==> src/rtl/tlbi_tx_if.sv <==
// TLBI transmit-side bundle: request, per-target broadcast/ack, done and status.
// The slave modport is the tlbi_tx view; master is the surrounding logic.
interface tlbi_tx_if #(
  parameter int NTGT    = 2,
  parameter int VPN_W   = 27,
  parameter int SPTBR_W = 38
);
  logic               req_valid;
  logic               req_retry;
  logic [1:0]         req_kind;
  logic [VPN_W-1:0]   req_vpn;
  logic [SPTBR_W-1:0] req_sptbr;

  logic [NTGT-1:0]    tlbi_valid;
  logic [NTGT-1:0]    tlbi_retry;
  logic [1:0]         tlbi_kind;
  logic [VPN_W-1:0]   tlbi_vpn;
  logic [SPTBR_W-1:0] tlbi_sptbr;

  logic [NTGT-1:0]    ack_valid;

  logic               done_valid;
  logic               done_retry;

  logic               busy;
  logic               timeout_err;

  modport master (
    output req_valid, req_kind, req_vpn, req_sptbr, tlbi_retry, ack_valid, done_retry,
    input  req_retry, tlbi_valid, tlbi_kind, tlbi_vpn, tlbi_sptbr, done_valid, busy, timeout_err
  );

  modport slave (
    input  req_valid, req_kind, req_vpn, req_sptbr, tlbi_retry, ack_valid, done_retry,
    output req_retry, tlbi_valid, tlbi_kind, tlbi_vpn, tlbi_sptbr, done_valid, busy, timeout_err
  );
endinterface

==> src/rtl/tlbi_tx.sv <==
// TLBI transmit: queues invalidates, broadcasts the head to NTGT TLBs, collects acks, reports done.
// Optional ack timeout is enabled by defining TLBI_TIMEOUT_EN.
module tlbi_tx #(
  parameter int NTGT        = 2,
  parameter int FIFO_DEPTH  = 4,
  parameter int VPN_W       = 27,
  parameter int SPTBR_W     = 38,
  parameter int TIMEOUT_CYC = 1023
) (
  input  logic      clk,
  input  logic      reset,
  tlbi_tx_if.slave  bus
);
  localparam int PW = $clog2(FIFO_DEPTH);
  localparam int CW = PW + 1;

  typedef enum logic [1:0] {IDLE, SEND, WAIT_ACK, DONE} state_t;

  state_t             state;
  logic [PW-1:0]      wr_ptr, rd_ptr;
  logic [CW-1:0]      count;
  logic [NTGT-1:0]    sent_mask, ack_mask;

  logic [1:0]         fifo_kind  [FIFO_DEPTH];
  logic [VPN_W-1:0]   fifo_vpn   [FIFO_DEPTH];
  logic [SPTBR_W-1:0] fifo_sptbr [FIFO_DEPTH];

  logic               full, push, pop, more_after_pop;
  logic [NTGT-1:0]    accept, ack_set, sent_next, ack_next;
  logic               sent_all, ack_all;

`ifdef TLBI_TIMEOUT_EN
  localparam int TW = $clog2(TIMEOUT_CYC + 1);
  logic [TW-1:0]      tcnt;
  logic               terr;
  logic               tmo_hit;
`endif

  assign full = (count == CW'(FIFO_DEPTH));
  assign push = bus.req_valid && !full;
  assign pop  = (state == DONE) && !bus.done_retry;
  // Occupancy after this cycle's pop, including a same-cycle push.
  assign more_after_pop = (count > CW'(1)) || push;

  always_comb begin
    accept  = '0;
    ack_set = '0;
    if (state == SEND)
      accept = ~sent_mask & ~bus.tlbi_retry;
    // An ack counts only once its target has taken (or is taking) the request.
    if (state == SEND || state == WAIT_ACK)
      ack_set = bus.ack_valid & (sent_mask | accept);
  end

  assign sent_next = sent_mask | accept;
  assign ack_next  = ack_mask | ack_set;
  assign sent_all  = &sent_next;
  assign ack_all   = &ack_next;

`ifdef TLBI_TIMEOUT_EN
  assign tmo_hit = (state == WAIT_ACK) && !ack_all && (tcnt == TW'(TIMEOUT_CYC - 1));
`endif

  always_ff @(posedge clk) begin
    if (push) begin
      fifo_kind[wr_ptr]  <= bus.req_kind;
      fifo_vpn[wr_ptr]   <= bus.req_vpn;
      fifo_sptbr[wr_ptr] <= bus.req_sptbr;
    end
  end

  always_ff @(posedge clk or negedge reset) begin
    if (!reset) begin
      state     <= IDLE;
      wr_ptr    <= '0;
      rd_ptr    <= '0;
      count     <= '0;
      sent_mask <= '0;
      ack_mask  <= '0;
`ifdef TLBI_TIMEOUT_EN
      tcnt      <= '0;
      terr      <= 1'b0;
`endif
    end else begin
      if (push) wr_ptr <= wr_ptr + PW'(1);
      if (pop)  rd_ptr <= rd_ptr + PW'(1);
      case ({push, pop})
        2'b10:   count <= count + CW'(1);
        2'b01:   count <= count - CW'(1);
        default: count <= count;
      endcase

      case (state)
        IDLE: begin
          if (count != '0) state <= SEND;
        end
        SEND: begin
          sent_mask <= sent_next;
          ack_mask  <= ack_next;
`ifdef TLBI_TIMEOUT_EN
          tcnt      <= '0;
`endif
          if (sent_all) state <= ack_all ? DONE : WAIT_ACK;
        end
        WAIT_ACK: begin
          ack_mask <= ack_next;
`ifdef TLBI_TIMEOUT_EN
          tcnt     <= tcnt + TW'(1);
          if (tmo_hit) begin
            terr  <= 1'b1;
            state <= DONE;
          end
`endif
          if (ack_all) state <= DONE;
        end
        DONE: begin
          if (!bus.done_retry) begin
            sent_mask <= '0;
            ack_mask  <= '0;
            state     <= more_after_pop ? SEND : IDLE;
          end
        end
        default: state <= IDLE;
      endcase
    end
  end

  assign bus.req_retry  = full;
  assign bus.tlbi_valid = (state == SEND) ? ~sent_mask : '0;
  assign bus.tlbi_kind  = (state != IDLE) ? fifo_kind[rd_ptr]  : '0;
  assign bus.tlbi_vpn   = (state != IDLE) ? fifo_vpn[rd_ptr]   : '0;
  assign bus.tlbi_sptbr = (state != IDLE) ? fifo_sptbr[rd_ptr] : '0;
  assign bus.done_valid = (state == DONE);
  assign bus.busy       = (state != IDLE) || (count != '0);
`ifdef TLBI_TIMEOUT_EN
  assign bus.timeout_err = terr;
`else
  assign bus.timeout_err = 1'b0;
`endif

endmodule
==> src/flat_wrapper.sv <==
// flat-port wrapper written by rule: the top's interface ports become plain ports
module tlbi_tx_flat 
#(
  parameter int NTGT        = 2,
  parameter int FIFO_DEPTH  = 4,
  parameter int VPN_W       = 27,
  parameter int SPTBR_W     = 38,
  parameter int TIMEOUT_CYC = 1023
)
  (clk, reset, bus_req_valid, bus_req_kind, bus_req_vpn, bus_req_sptbr, bus_tlbi_retry, bus_ack_valid, bus_done_retry, bus_req_retry, bus_tlbi_valid, bus_tlbi_kind, bus_tlbi_vpn, bus_tlbi_sptbr, bus_done_valid, bus_busy, bus_timeout_err);
  tlbi_tx_if #(.NTGT(NTGT), .VPN_W(VPN_W), .SPTBR_W(SPTBR_W)) bus_i ();
  input  logic clk;
  input  logic reset;
  input wire logic [$bits(bus_i.req_valid)-1:0] bus_req_valid;
  input wire logic [$bits(bus_i.req_kind)-1:0] bus_req_kind;
  input wire logic [$bits(bus_i.req_vpn)-1:0] bus_req_vpn;
  input wire logic [$bits(bus_i.req_sptbr)-1:0] bus_req_sptbr;
  input wire logic [$bits(bus_i.tlbi_retry)-1:0] bus_tlbi_retry;
  input wire logic [$bits(bus_i.ack_valid)-1:0] bus_ack_valid;
  input wire logic [$bits(bus_i.done_retry)-1:0] bus_done_retry;
  output wire logic [$bits(bus_i.req_retry)-1:0] bus_req_retry;
  output wire logic [$bits(bus_i.tlbi_valid)-1:0] bus_tlbi_valid;
  output wire logic [$bits(bus_i.tlbi_kind)-1:0] bus_tlbi_kind;
  output wire logic [$bits(bus_i.tlbi_vpn)-1:0] bus_tlbi_vpn;
  output wire logic [$bits(bus_i.tlbi_sptbr)-1:0] bus_tlbi_sptbr;
  output wire logic [$bits(bus_i.done_valid)-1:0] bus_done_valid;
  output wire logic [$bits(bus_i.busy)-1:0] bus_busy;
  output wire logic [$bits(bus_i.timeout_err)-1:0] bus_timeout_err;
  assign bus_i.req_valid = bus_req_valid;
  assign bus_i.req_kind = bus_req_kind;
  assign bus_i.req_vpn = bus_req_vpn;
  assign bus_i.req_sptbr = bus_req_sptbr;
  assign bus_i.tlbi_retry = bus_tlbi_retry;
  assign bus_i.ack_valid = bus_ack_valid;
  assign bus_i.done_retry = bus_done_retry;
  assign bus_req_retry = bus_i.req_retry;
  assign bus_tlbi_valid = bus_i.tlbi_valid;
  assign bus_tlbi_kind = bus_i.tlbi_kind;
  assign bus_tlbi_vpn = bus_i.tlbi_vpn;
  assign bus_tlbi_sptbr = bus_i.tlbi_sptbr;
  assign bus_done_valid = bus_i.done_valid;
  assign bus_busy = bus_i.busy;
  assign bus_timeout_err = bus_i.timeout_err;
  tlbi_tx #(.NTGT(NTGT), .FIFO_DEPTH(FIFO_DEPTH), .VPN_W(VPN_W), .SPTBR_W(SPTBR_W), .TIMEOUT_CYC(TIMEOUT_CYC)) u_core (.clk(clk), .reset(reset), .bus(bus_i));
endmodule
==> config.mk <==
export PLATFORM = ihp-sg13g2
export DESIGN_NAME = tlbi_tx_flat
export DESIGN_NICKNAME = d
export VERILOG_FILES = /design/src/rtl/tlbi_tx_if.sv /design/src/rtl/tlbi_tx.sv /design/src/flat_wrapper.sv
export SDC_FILE = /design/constraint.sdc
export NUM_CORES = 1
export LEC_CHECK = 0
export BUFFER_PORTS_ARGS = -buffer_cell sg13g2_buf_2
export CORE_AREA = 25 25 230 233
export CTS_CLUSTER_DIAMETER = 40
export DETAILED_ROUTE_END_ITERATION = 16
export DIE_AREA = 0 0 255 258
export GPL_TIMING_DRIVEN = 1
export MAX_ROUTING_LAYER = Metal4
export PLACE_DENSITY = 0.81
export SYNTH_ARGS = -nofsm -noshare
export SYNTH_HDL_FRONTEND = slang
export SYNTH_SLANG_ARGS = --single-unit
==> constraint.sdc <==
create_clock -name clk -period 1.2 [get_ports clk]
set_input_delay 0 -clock clk [delete_from_list [all_inputs] [get_ports clk]]
set_output_delay 0 -clock clk [all_outputs]
set_load 0.01 [all_outputs]
==> results.rst, run 1 <==
.. list-table::
   :header-rows: 1

   * - Metric
     - Value
   * - Clock transition time at the flip-flop clock pins of the worst setup and hold paths
     - 0.02 ns
   * - All-Layer GR Usage
     - 12.2%
   * - Worst min path class
     - input port to flip-flop
   * - Final-report hold violation count
     - 0
   * - Origin of the worst min-delay path
     - bus_req_sptbr[1]
   * - Horizontal extent of the die
     - 255 um
   * - Number of nets with antenna violations after routing
     - 0
   * - Cts bufs inserted
     - 63
   * - Cell type with the largest total area after synthesis
     - dfrbpq_1
   * - Logic depth of the worst register-to-register path
     - 7
   * - Later-pin clock latency in the skew report
     - 0.33 ns
   * - Average instance area after synthesis
     - 28.7 um^2
   * - Post-synthesis instance area
     - 23900 um^2
   * - Largest net degree at the start of global routing
     - 9
   * - Violation count after the first detailed-routing iteration
     - 384
   * - Setup-failing EPs final
     - 0
   * - Critical Path Source Type
     - flip-flop
   * - IR drop worst, VDD
     - 29900 uV
   * - Count of state elements after synthesis
     - 281
   * - Actual slew at the worst max-slew pin
     - 0.274 ns
   * - Row Count
     - 54
   * - Tapcells
     - 0
   * - Leading register cell type out of synthesis
     - dfrbpq_1
   * - First-pass GRT wire length
     - 67600 um
   * - Routed wl Metal4
     - 373 um
   * - Clock tree from TritonCTS
     - built
   * - Port buffer count
     - 146
   * - Headroom to the max-slew limit
     - 89.1%
   * - Depth of the CTS H-tree
     - 3
   * - Commonest non-fill, non-tap cells in the layout
     - 278 x dfrbpq_1, 268 x mux2_1, 268 x tiehi
   * - Initial Util
     - 57.3%
   * - Commonest non-fill, non-tap cell in the layout
     - dfrbpq_1
   * - Cells after synthesis
     - 834
   * - Smallest hold slack
     - 0.253 ns
   * - Outcome
     - complete, no violations
   * - Worst Path Arrival
     - 1.20 ns
   * - TritonCTS sink count
     - 281
   * - Routed wire length per instance
     - 30.5 um
   * - Worst-case clock skew
     - 0.00720 ns
   * - Worst path setup slack after routing
     - 0.00357 ns
   * - WL Metal2
     - 26200 um
   * - Total leakage power
     - 931 nW
   * - Yosys top cell area share
     - 57.6%
   * - Count of synthesis-stage warnings from yosys
     - 1
   * - Die Y-Extent
     - 258 um
   * - Uppermost layer routed
     - Metal4
   * - Setup crit end kind
     - output port
   * - Count of maximum capacitance violations
     - 0
   * - Top cells by area in the synthesized netlist
     - dfrbpq_1 58%, mux2_1 20%, mux4_1 11%, nor2b_1 2.8%, buf_8 2.4%
   * - Full die area
     - 65800 um^2
   * - Vias in the first global route
     - 9200
   * - Number of library cell types mapped by synthesis
     - 34
   * - Final Cycle Share
     - 99.7%
   * - Total Power
     - 0.0486 W
   * - Layout net count
     - 1507
   * - Power density over cell area
     - 1500 nW/um^2
   * - Drt total wl
     - 45000 um
   * - Root buffer cell
     - buf_8
   * - Crit path kind
     - flip-flop to output port
   * - Setup TNS
     - 0 ns
   * - Worst Path Max Fanout
     - 8
   * - Remaining global-route overflow
     - 0
   * - Endpoint of the worst hold path
     - u_core.fifo_sptbr[2][1]$_DFFE_PP_
   * - Setup Slack @ Placement
     - 0.0251 ns
   * - Share of cells above drive strength 1
     - 24.6%
   * - Pins over their fanout limit
     - 0
   * - Max Freq
     - 836 MHz
   * - Drt drc
     - 0
   * - Minimum clock period
     - 1.20 ns
   * - Crit Reg-Reg Endpoint
     - u_core.fifo_vpn[0][2]$_DFFE_PP_
   * - Fraction of the yosys area taken by sequential cells
     - 57.6%
   * - Number of instances on the worst hold path
     - 3
   * - Data required, critical path
     - 1.20 ns
   * - Placement-stage cell area
     - 27000 um^2
   * - Maximum clock insertion buffer count
     - 3
   * - Fin. max-slew vios
     - 0
   * - Total number of vias
     - 8256
   * - Routed wl Metal3
     - 18400 um
   * - Via count normalized by instance count
     - 5.60
   * - Reg-to-reg slack, setup
     - 0.05 ns
   * - Core Area
     - 41700 um^2
   * - Setup repair after global routing missed its margin
     - yes
   * - Reg-to-reg startpoint
     - u_core.count[1]$_DFFE_PN0P_
   * - Placed wire-length estimate
     - 31000 um
   * - Synth-to-Final Area Change
     - 35.6%
   * - Fin area
     - 32400 um^2
   * - I/O Pins
     - 148
   * - Initial antenna violation count
     - 0
   * - RePlAce Congestion
     - 0.640
   * - N_diodes
     - 0
   * - Drt first pass iters
     - 4
-- repair_timing --
item	CTS	global route
setup buffers	3	10
setup endpoints to repair	68	176
gates resized for setup	47	53
hold endpoints to repair	282	0
pin swaps	1	4
hold buffers	74	0
-- cell families (layout without fill, tap and decap cells) --
kind of cell	after synthesis	after routing	share of synthesized area (%)
flip-flops	281	281	57.6
XOR/XNOR	5	5	0.304
buffers and inverters	72	445	5.57
multiplexers	335	335	31.0
AO/OA/AOI/OAI	23	23	0.971
AND/OR/NAND/NOR	116	116	4.48
other	2	269	0.0607
-- worst max-delay path, stage by stage (launching register included) --
cell and delay [ns]:
dfrbpq_2 0.20, buf_8 0.11, buf_1 0.11, mux4_1 0.26, nor2b_2 0.10, buf_2 0.09
-- registers in the layout, indices dropped and copies added (netlist names) --
register / count
u_core.fifo_sptbr: 152
u_core.fifo_vpn: 108
u_core.fifo_kind: 8
u_core.count: 3
u_core.ack_mask: 2
u_core.rd_ptr: 2
u_core.sent_mask: 2
u_core.state: 2
u_core.wr_ptr: 2
-- synth_stat cells, drive strengths merged (2+ instances only) --
master and number:
dfrbpq 281, nand3 5, mux4 67, xnor2 4, nor3 5, and2 3
nor2b 75, a21o 2, nor2 8, a22oi 2, inv 6, nand2 7
nand3b 4, o21ai 9, nand2b 5, mux2 268, a21oi 9, buf 66
-- cell type report --
class | instances | area [um^2]
Timing Repair Buffer | 332 | 4250
Tie cell | 269 | 1950
Fill cell | 1391 | 9320
Clock inverter | 24 | 201
Clock buffer | 83 | 3310
Sequential cell | 281 | 13800
Inverter | 6 | 32.7
Multi-Input combinational cell | 479 | 8900
-- worst max-delay path by stage --
stage | startpoint | slack, ns | to
after floorplan | u_core.count[0]$_DFFE_PN0P_ | 0.12 | u_core.fifo_sptbr[1][0]$_DFFE_PP_
after global placement | u_core.count[0]$_DFFE_PN0P_ | 0.06 | u_core.fifo_sptbr[0][28]$_DFFE_PP_
after detailed placement | u_core.count[1]$_DFFE_PN0P_ | 0.03 | u_core.fifo_vpn[2][5]$_DFFE_PP_
after CTS | u_core.rd_ptr[0]$_DFFE_PN0P_ | -0.02 | bus_tlbi_sptbr[33]
after global routing | u_core.rd_ptr[0]$_DFFE_PN0P_ | -0.08 | bus_tlbi_sptbr[37]
final | u_core.rd_ptr[0]$_DFFE_PN0P_ | 0.004 | bus_tlbi_vpn[16]
-- stage by stage --
| step | util, % | instances |
|---|---|---|
| final | 77.7 | 1474 |
| after global routing | 77.7 | 1474 |
| after CTS | 76.8 | 1464 |
| after detailed placement | 64.6 | 1280 |
| after global placement | 64.6 | 1280 |
| after floorplan | - | 1101 |
-- routing by layer --
layer | GRT usage (%) | vias to the layer above
Metal1 | - | 4304
Metal2 | 23.2 | 3849
Metal3 | 13.1 | 103
Metal4 | 0.0133 | 0
Metal5 | - | -
-- where the power goes --
part           switching, W  total [W]  internal, W
Clock               0.00361     0.0125      0.00885
Sequential          0.00180     0.0210       0.0192
Combinational       0.00550     0.0151      0.00959
Total                0.0109     0.0486       0.0377
Note: power is estimated with default switching activity, not from simulation.
==> inputs of run 2 (changes only) <==
CELL_PAD_IN_SITES_DETAIL_PLACEMENT = 1   (was not set)
CELL_PAD_IN_SITES_GLOBAL_PLACEMENT = 1   (was not set)
CORE_AREA = 25 25 243 246   (was 25 25 230 233)
DIE_AREA = 0 0 268 271   (was 0 0 255 258)
PLACE_DENSITY = not set   (was 0.81)
PLACE_DENSITY_LB_ADDON = 0.1   (was not set)
==> run 2 against run 1 <==
Compared with the run above: the run now ends with setup timing unresolved; routed wire length is essentially flat; first-iteration DRC count shrank 14%; setup slack lost 0.011 ns; flip-flop and latch count is the same; combinational power is essentially flat; final cell count grew 0.61%; critical endpoint is now bus_tlbi_sptbr[37]; clock skew grew 0.0020 ns.
==> results.rst, run 2 (synthesized netlist as in run 1, its figures left out) <==
.. list-table::
   :header-rows: 1

   * - Metric
     - Value
   * - Outcome
     - finished, violations left (was complete, no violations)
   * - Violations in the final reports
     - setup timing
   * - Registers with the most flip-flops
     - u_core.fifo_sptbr (152), u_core.fifo_vpn (108), u_core.fifo_kind (8) (unchanged)
   * - Maximum clock insertion buffer count
     - 3 (unchanged)
   * - Final Util
     - 68.3% (was 77.7%)
   * - GRT Metal3 Usage
     - 11.8% (was 13.1%)
   * - Worst Path Arrival
     - 1.21 ns (was 1.20 ns)
   * - Reg-to-reg slack, setup
     - 0.01 ns (was 0.05 ns)
   * - Origin of the worst min-delay path
     - bus_req_valid (was bus_req_sptbr[1])
   * - IR drop worst, VDD
     - 15400 uV (was 29900 uV)
   * - Metal4 Resource Use GR
     - 0.0358% (was 0.0133%)
   * - Setup TNS
     - -0.00845 ns (was 0 ns)
   * - Drt total wl
     - 44900 um (was 45000 um)
   * - Commonest non-fill, non-tap cell in the layout
     - dfrbpq_1 (unchanged)
   * - Crit path kind
     - flip-flop to output port (unchanged)
   * - Layout net count
     - 1514 (was 1507)
   * - Vias in the first global route
     - 9171 (was 9200)
   * - Placement-stage cell area
     - 27100 um^2 (was 27000 um^2)
   * - Setup crit end kind
     - output port (unchanged)
   * - Drt first pass iters
     - 4 (unchanged)
   * - Count of placed standard cells including taps
     - 1288 (was 1280)
   * - Reg-to-reg startpoint
     - u_core.count[0]$_DFFE_PN0P_ (was u_core.count[1]$_DFFE_PN0P_)
   * - Logic depth of the worst register-to-register path
     - 6 (was 7)
   * - Initial antenna violation count
     - 0 (unchanged)
   * - CP max-delay cell
     - mux4_1 (unchanged)
   * - Most flop-heavy register
     - u_core.fifo_sptbr (unchanged)
   * - Routed wire length per instance
     - 30.3 um (was 30.5 um)
   * - Die Y-Extent
     - 271 um (was 258 um)
   * - I/O Pins
     - 148 (unchanged)
   * - Placed wire-length estimate
     - 32300 um (was 31000 um)
   * - Number of non-filler instances in the completed layout
     - 1483 (was 1474)
   * - Remaining global-route overflow
     - 0 (unchanged)
   * - Fin area
     - 32600 um^2 (was 32400 um^2)
   * - Setup repair after global routing missed its margin
     - yes (unchanged)
   * - First-pass GRT wire length
     - 68800 um (was 67600 um)
   * - Initial Util
     - 50.1% (was 57.3%)
   * - Power density over cell area
     - 1490 nW/um^2 (was 1500 nW/um^2)
   * - Headroom to the max-slew limit
     - 90.7% (was 89.1%)
   * - Filler Cell Count
     - 2438 (was 1391)
   * - Crit Reg-Reg Endpoint
     - u_core.fifo_sptbr[0][33]$_DFFE_PP_ (was u_core.fifo_vpn[0][2]$_DFFE_PP_)
   * - Count of maximum capacitance violations
     - 0 (unchanged)
   * - Synth-to-Final Area Change
     - 36.2% (was 35.6%)
   * - Pins over their fanout limit
     - 0 (unchanged)
   * - Row Count
     - 58 (was 54)
   * - All-Layer GR Usage
     - 11.1% (was 12.2%)
   * - Full die area
     - 72600 um^2 (was 65800 um^2)
   * - Later-pin clock latency in the skew report
     - 0.33 ns (about the same)
   * - Endpoint of the worst hold path
     - u_core.wr_ptr[0]$_DFFE_PN0P_ (was u_core.fifo_sptbr[2][1]$_DFFE_PP_)
   * - Number of instances on the worst hold path
     - 5 (was 3)
   * - Critical Path Source Type
     - flip-flop (unchanged)
   * - Max Freq
     - 828 MHz (was 836 MHz)
   * - Global-route track usage on Metal2
     - 21.4% (was 23.2%)
   * - Commonest non-fill, non-tap cells in the layout
     - 277 x dfrbpq_1, 268 x mux2_1, 268 x tiehi (was 278 x dfrbpq_1, 268 x mux2_1, 268 x tiehi)
   * - Data required, critical path
     - 1.20 ns (about the same)
   * - RePlAce Congestion
     - 0.627 (was 0.640)
   * - Total leakage power
     - 1130 nW (was 931 nW)
   * - Clock transition time at the flip-flop clock pins of the worst setup and hold paths
     - 0.02 ns (about the same)
   * - Violation count after the first detailed-routing iteration
     - 332 (was 384)
   * - Number of nets with antenna violations after routing
     - 0 (unchanged)
   * - Final Cycle Share
     - 101% (was 99.7%)
   * - Share of cells above drive strength 1
     - 24.7% (was 24.6%)
   * - Via count normalized by instance count
     - 5.41 (was 5.60)
   * - Depth of the CTS H-tree
     - 3 (unchanged)
   * - Port buffer count
     - 146 (unchanged)
   * - Clock tree from TritonCTS
     - built (unchanged)
   * - Worst min path class
     - input port to flip-flop (unchanged)
   * - Smallest hold slack
     - 0.0417 ns (was 0.253 ns)
   * - Worst Path Max Fanout
     - 5 (was 8)
   * - N_diodes
     - 0 (unchanged)
   * - Horizontal extent of the die
     - 268 um (was 255 um)
   * - Drt drc
     - 0 (unchanged)
   * - Most used routing layer
     - Metal2 (unchanged)
   * - Setup-failing EPs final
     - 3 (was 0)
   * - Root buffer cell
     - buf_8 (unchanged)
   * - Total number of vias
     - 8021 (was 8256)
   * - Actual slew at the worst max-slew pin
     - 0.234 ns (was 0.274 ns)
   * - Flip-flop count of the largest register after layout
     - 152 (unchanged)
   * - Minimum clock period
     - 1.21 ns (was 1.20 ns)
   * - Fin. max-slew vios
     - 0 (unchanged)
   * - TritonCTS sink count
     - 281 (unchanged)
   * - Largest net degree at the start of global routing
     - 9 (unchanged)
   * - Worst path setup slack after routing
     - -0.00727 ns (was 0.00357 ns)
   * - Cell chain of the critical path
     - buf_8 > buf_16 > mux4_1 > nor2b_2 > buf_2 (was buf_8 > buf_1 > mux4_1 > nor2b_2 > buf_2)
   * - Tapcells
     - 0 (unchanged)
   * - Core Area
     - 47700 um^2 (was 41700 um^2)
   * - Highest cell delay on the worst timing path
     - 0.25 ns (was 0.26 ns)
   * - Cts bufs inserted
     - 63 (unchanged)
   * - Final-report hold violation count
     - 0 (unchanged)
   * - Worst-case clock skew
     - 0.00919 ns (was 0.00720 ns)
## run 2: cell count changes in the layout (fill, tap and decap cells not counted), sizes merged
cell	delta
dlygate4sd3	-1
inv	+3
buf	+7
## run 2: layout make-up
cell class | instances | area (um^2) | share of cell area (%)
multi-input combinational | 479 | 8890 | 27.3
inverter | 6 | 32.7 | 0.100
tie | 269 | 1950 | 6.00
clock inverter | 27 | 201 | 0.618
sequential | 281 | 13800 | 42.3
timing repair buffer | 339 | 4410 | 13.5
clock buffer | 82 | 3310 | 10.2
## run 2: repair_timing
| action | 4_1_cts | 5_1_grt |
|---|---|---|
| setup buffers | 2 | 11 |
| endpoints found under the setup margin | 73 | 132 |
| pin swaps | 1 | 3 |
| hold buffers | 73 | 0 |
| endpoints found under the hold margin | 280 | 0 |
| resized for setup | 45 | 51 |
## run 2: per-layer routing
metal	part of all wire, %	wire length, um
Metal2	59	26400
Metal3	41	18200
Metal4	0.75	337
Metal5	0	0
## run 2: per-stage QoR
stage / power (W) / worst slack [ns]
after floorplan: 0.0307 / 0.121
after global placement: 0.0346 / 0.0375
after detailed placement: 0.0349 / 0.00928
after CTS: 0.0482 / -0.0419
after global routing: 0.0507 / -0.0987
final: 0.0486 / -0.00727
## run 2: critical path: cells and delay by family (launching register included)
kind                   cells  cell delay, ns
buffers and inverters      3            0.28
multiplexers               1            0.25
AND/OR/NAND/NOR            1            0.10
flip-flops                 1            0.24
## run 2: report_power, final
group          internal (W)  switching, W
Clock               0.00884       0.00359
Combinational       0.00981       0.00541
Sequential           0.0192       0.00172
Total                0.0379        0.0107
## run 2: worst max-delay path by stage
stage,slack [ns],from,to,cells after the start
after detailed placement,0.009,u_core.count[0]$_DFFE_PN0P_,u_core.fifo_sptbr[1][21]$_DFFE_PP_,6
final,-0.007,u_core.rd_ptr[0]$_DFFE_PN0P_,bus_tlbi_sptbr[37],5
after CTS,-0.04,u_core.rd_ptr[0]$_DFFE_PN0P_,bus_tlbi_sptbr[21],5
after floorplan,0.12,u_core.count[0]$_DFFE_PN0P_,u_core.fifo_sptbr[1][0]$_DFFE_PP_,8
after global routing,-0.1,u_core.rd_ptr[0]$_DFFE_PN0P_,bus_tlbi_sptbr[25],5
after global placement,0.04,u_core.count[0]$_DFFE_PN0P_,u_core.fifo_sptbr[1][22]$_DFFE_PP_,6
==> inputs of run 3 (changes only) <==
RECOVER_POWER = 100   (was not set)
==> run 3 against run 2 <==
Compared with the run above: sequential power hardly changed; global-route usage is the same; flip-flop and latch count unchanged; setup slack barely moved; the run still ends with setup timing unresolved; register-to-register slack hardly changed; first-iteration DRC count fell by 1.8%; largest cell class unchanged; non-clock buffer count unchanged; critical path type unchanged.
==> results.rst, run 3 (synthesized netlist as in run 1, its figures left out) <==
.. list-table::
   :header-rows: 1

   * - Metric
     - Value
   * - Crit path kind
     - flip-flop to output port (unchanged)
   * - Root buffer cell
     - buf_8 (unchanged)
   * - Commonest non-fill, non-tap cells in the layout
     - 277 x dfrbpq_1, 268 x mux2_1, 268 x tiehi (unchanged)
   * - Number of instances on the worst hold path
     - 5 (unchanged)
   * - Worst Path Max Fanout
     - 5 (unchanged)
   * - Number of nets with antenna violations after routing
     - 0 (unchanged)
   * - Core Area
     - 47700 um^2 (unchanged)
   * - Commonest non-fill, non-tap cell in the layout
     - dfrbpq_1 (unchanged)
   * - Worst Path Arrival
     - 1.21 ns (about the same)
   * - Cell type group with the largest total delay on the critical path
     - buffers and inverters (unchanged)
   * - Depth of the CTS H-tree
     - 3 (unchanged)
   * - Clock transition time at the flip-flop clock pins of the worst setup and hold paths
     - 0.02 ns (about the same)
   * - Violations in the final reports
     - setup timing (unchanged)
   * - Headroom to the max-slew limit
     - 89.7% (was 90.7%)
   * - Pins over their fanout limit
     - 0 (unchanged)
   * - Via count normalized by instance count
     - 5.40 (was 5.41)
   * - Tapcells
     - 0 (unchanged)
   * - Layout net count
     - 1514 (unchanged)
   * - Setup crit end kind
     - output port (unchanged)
   * - Total number of vias
     - 8011 (was 8021)
   * - N_diodes
     - 0 (unchanged)
   * - Registers with the most flip-flops
     - u_core.fifo_sptbr (152), u_core.fifo_vpn (108), u_core.fifo_kind (8) (unchanged)
   * - Final Cycle Share
     - 101% (about the same)
   * - Final-report hold violation count
     - 0 (unchanged)
   * - Horizontal extent of the die
     - 268 um (unchanged)
   * - Flip-flop count of the largest register after layout
     - 152 (unchanged)
   * - Fin. max-slew vios
     - 0 (unchanged)
   * - I/O Pins
     - 148 (unchanged)
   * - Number of non-filler instances in the completed layout
     - 1483 (unchanged)
   * - Setup TNS
     - -0.00728 ns (was -0.00845 ns)
   * - CP max-delay cell
     - mux4_1 (unchanged)
   * - First-pass GRT wire length
     - 68800 um (unchanged)
   * - Setup repair after global routing missed its margin
     - yes (unchanged)
   * - Most flop-heavy register
     - u_core.fifo_sptbr (unchanged)
   * - Power density over cell area
     - 1490 nW/um^2 (about the same)
   * - Worst min path class
     - input port to flip-flop (unchanged)
   * - Later-pin clock latency in the skew report
     - 0.33 ns (about the same)
   * - Setup Slack @ Placement
     - 0.00928 ns (unchanged)
   * - Violation count after the first detailed-routing iteration
     - 326 (was 332)
   * - Worst path setup slack after routing
     - -0.00728 ns (was -0.00727 ns)
   * - Cts bufs inserted
     - 63 (unchanged)
   * - Drt first pass iters
     - 4 (unchanged)
   * - Reg-to-reg startpoint
     - u_core.count[0]$_DFFE_PN0P_ (unchanged)
   * - Full die area
     - 72600 um^2 (unchanged)
   * - Die Y-Extent
     - 271 um (unchanged)
   * - Vias in the first global route
     - 9171 (unchanged)
   * - Max Freq
     - 828 MHz (about the same)
   * - Final Util
     - 68.3% (about the same)
   * - IR drop worst, VDD
     - 15400 uV (about the same)
   * - Cell chain of the critical path
     - buf_8 > buf_16 > mux4_1 > nor2b_2 > buf_2 (unchanged)
   * - Buffers and inverters on the worst path
     - 3 (unchanged)
   * - Actual slew at the worst max-slew pin
     - 0.259 ns (was 0.234 ns)
   * - Logic depth of the worst register-to-register path
     - 6 (unchanged)
   * - Outcome
     - finished, violations left (unchanged)
   * - Setup-failing EPs final
     - 1 (was 3)
   * - Drt total wl
     - 44900 um (about the same)
   * - Data required, critical path
     - 1.20 ns (about the same)
   * - TritonCTS sink count
     - 281 (unchanged)
   * - Reg-to-reg slack, setup
     - 0.02 ns (was 0.01 ns)
   * - Filler Cell Count
     - 2436 (was 2438)
   * - Largest net degree at the start of global routing
     - 9 (unchanged)
   * - Share of cells above drive strength 1
     - 24.4% (was 24.7%)
   * - Endpoint of the worst hold path
     - u_core.wr_ptr[0]$_DFFE_PN0P_ (unchanged)
   * - Total Power
     - 0.0486 W (about the same)
   * - Origin of the worst min-delay path
     - bus_req_valid (unchanged)
   * - Crit Reg-Reg Endpoint
     - u_core.fifo_sptbr[0][33]$_DFFE_PP_ (unchanged)
   * - Clock tree from TritonCTS
     - built (unchanged)
   * - Minimum clock period
     - 1.21 ns (about the same)
   * - Row Count
     - 58 (unchanged)
   * - Synth-to-Final Area Change
     - 36.2% (about the same)
   * - Port buffer count
     - 146 (unchanged)
   * - Initial Util
     - 50.1% (unchanged)
   * - Placed wire-length estimate
     - 32300 um (unchanged)
   * - Routed wire length per instance
     - 30.3 um (about the same)
   * - Total leakage power
     - 1140 nW (was 1130 nW)
   * - Remaining global-route overflow
     - 0 (unchanged)
   * - Drt drc
     - 0 (unchanged)
   * - Count of placed standard cells including taps
     - 1288 (unchanged)
   * - Initial antenna violation count
     - 0 (unchanged)
   * - Maximum clock insertion buffer count
     - 3 (unchanged)
   * - Worst-case clock skew
     - 0.00929 ns (was 0.00919 ns)
   * - All-Layer GR Usage
     - 11.1% (unchanged)
   * - Critical Path Source Type
     - flip-flop (unchanged)
   * - Highest cell delay on the worst timing path
     - 0.25 ns (about the same)
   * - Count of maximum capacitance violations
     - 0 (unchanged)
   * - RePlAce Congestion
     - 0.627 (unchanged)
-- run 3: repair_timing --
| item | CTS | global route |
|---|---|---|
| pin swaps | 1 | 3 |
| hold endpoints to repair | 280 | 0 |
| setup buffers | 2 | 11 |
| endpoints found under the setup margin | 73 | 132 |
| hold buffers | 73 | 0 |
| gates resized for setup | 45 | 51 |
-- run 3: final cells by class --
| type | instances | area [um^2] | share of cell area (%) |
|---|---|---|---|
| inverters | 6 | 32.7 | 0.100 |
| flip-flops and latches | 281 | 13800 | 42.3 |
| repair buffers | 339 | 4400 | 13.5 |
| multi-input cells | 479 | 8890 | 27.3 |
| clock inverters | 27 | 201 | 0.619 |
| clock buffers | 82 | 3310 | 10.2 |
| tie cells | 269 | 1950 | 6.00 |
-- run 3: worst max path at each step --
stage | from | end | depth (start not counted)
2_1_floorplan | u_core.count[0]$_DFFE_PN0P_ | u_core.fifo_sptbr[1][0]$_DFFE_PP_ | 8
6_report | u_core.rd_ptr[0]$_DFFE_PN0P_ | bus_tlbi_sptbr[37] | 5
5_1_grt | u_core.rd_ptr[0]$_DFFE_PN0P_ | bus_tlbi_sptbr[25] | 5
4_1_cts | u_core.rd_ptr[0]$_DFFE_PN0P_ | bus_tlbi_sptbr[21] | 5
3_3_place_gp | u_core.count[0]$_DFFE_PN0P_ | u_core.fifo_sptbr[1][22]$_DFFE_PP_ | 6
3_5_place_dp | u_core.count[0]$_DFFE_PN0P_ | u_core.fifo_sptbr[1][21]$_DFFE_PP_ | 6
-- run 3: layer usage --
layer / track usage [%] / part of all wire [%] / routed length (um) / up-vias
Metal4: 0.0358 / 0.80 / 358 / 0
Metal2: 21.4 / 59 / 26400 / 3616
Metal3: 11.8 / 40 / 18200 / 63
Metal1: - / - / - / 4332
Metal5: - / 0 / 0 / -
-- run 3: power by group --
part | internal, W | switching [W]
combinational | 0.00980 | 0.00541
sequential | 0.0192 | 0.00172
clock | 0.00884 | 0.00359
total | 0.0379 | 0.0107
-- run 3: stage by stage --
step	hold slack (ns)	area, um^2
3_5_place_dp	0.202	27100
4_1_cts	0.0105	32100
3_3_place_gp	0.193	27100
5_1_grt	0.0364	32600
2_1_floorplan	0.0970	25800
6_report	0.0566	32600
-- run 3: worst reg2reg max path, delay by kind of cell (launching register included) --
kind	cells	stage delay (ns)
AO/OA/AOI/OAI	1	0.16
buffers and inverters	2	0.31
flip-flops	1	0.18
multiplexers	1	0.16
AND/OR/NAND/NOR	2	0.25
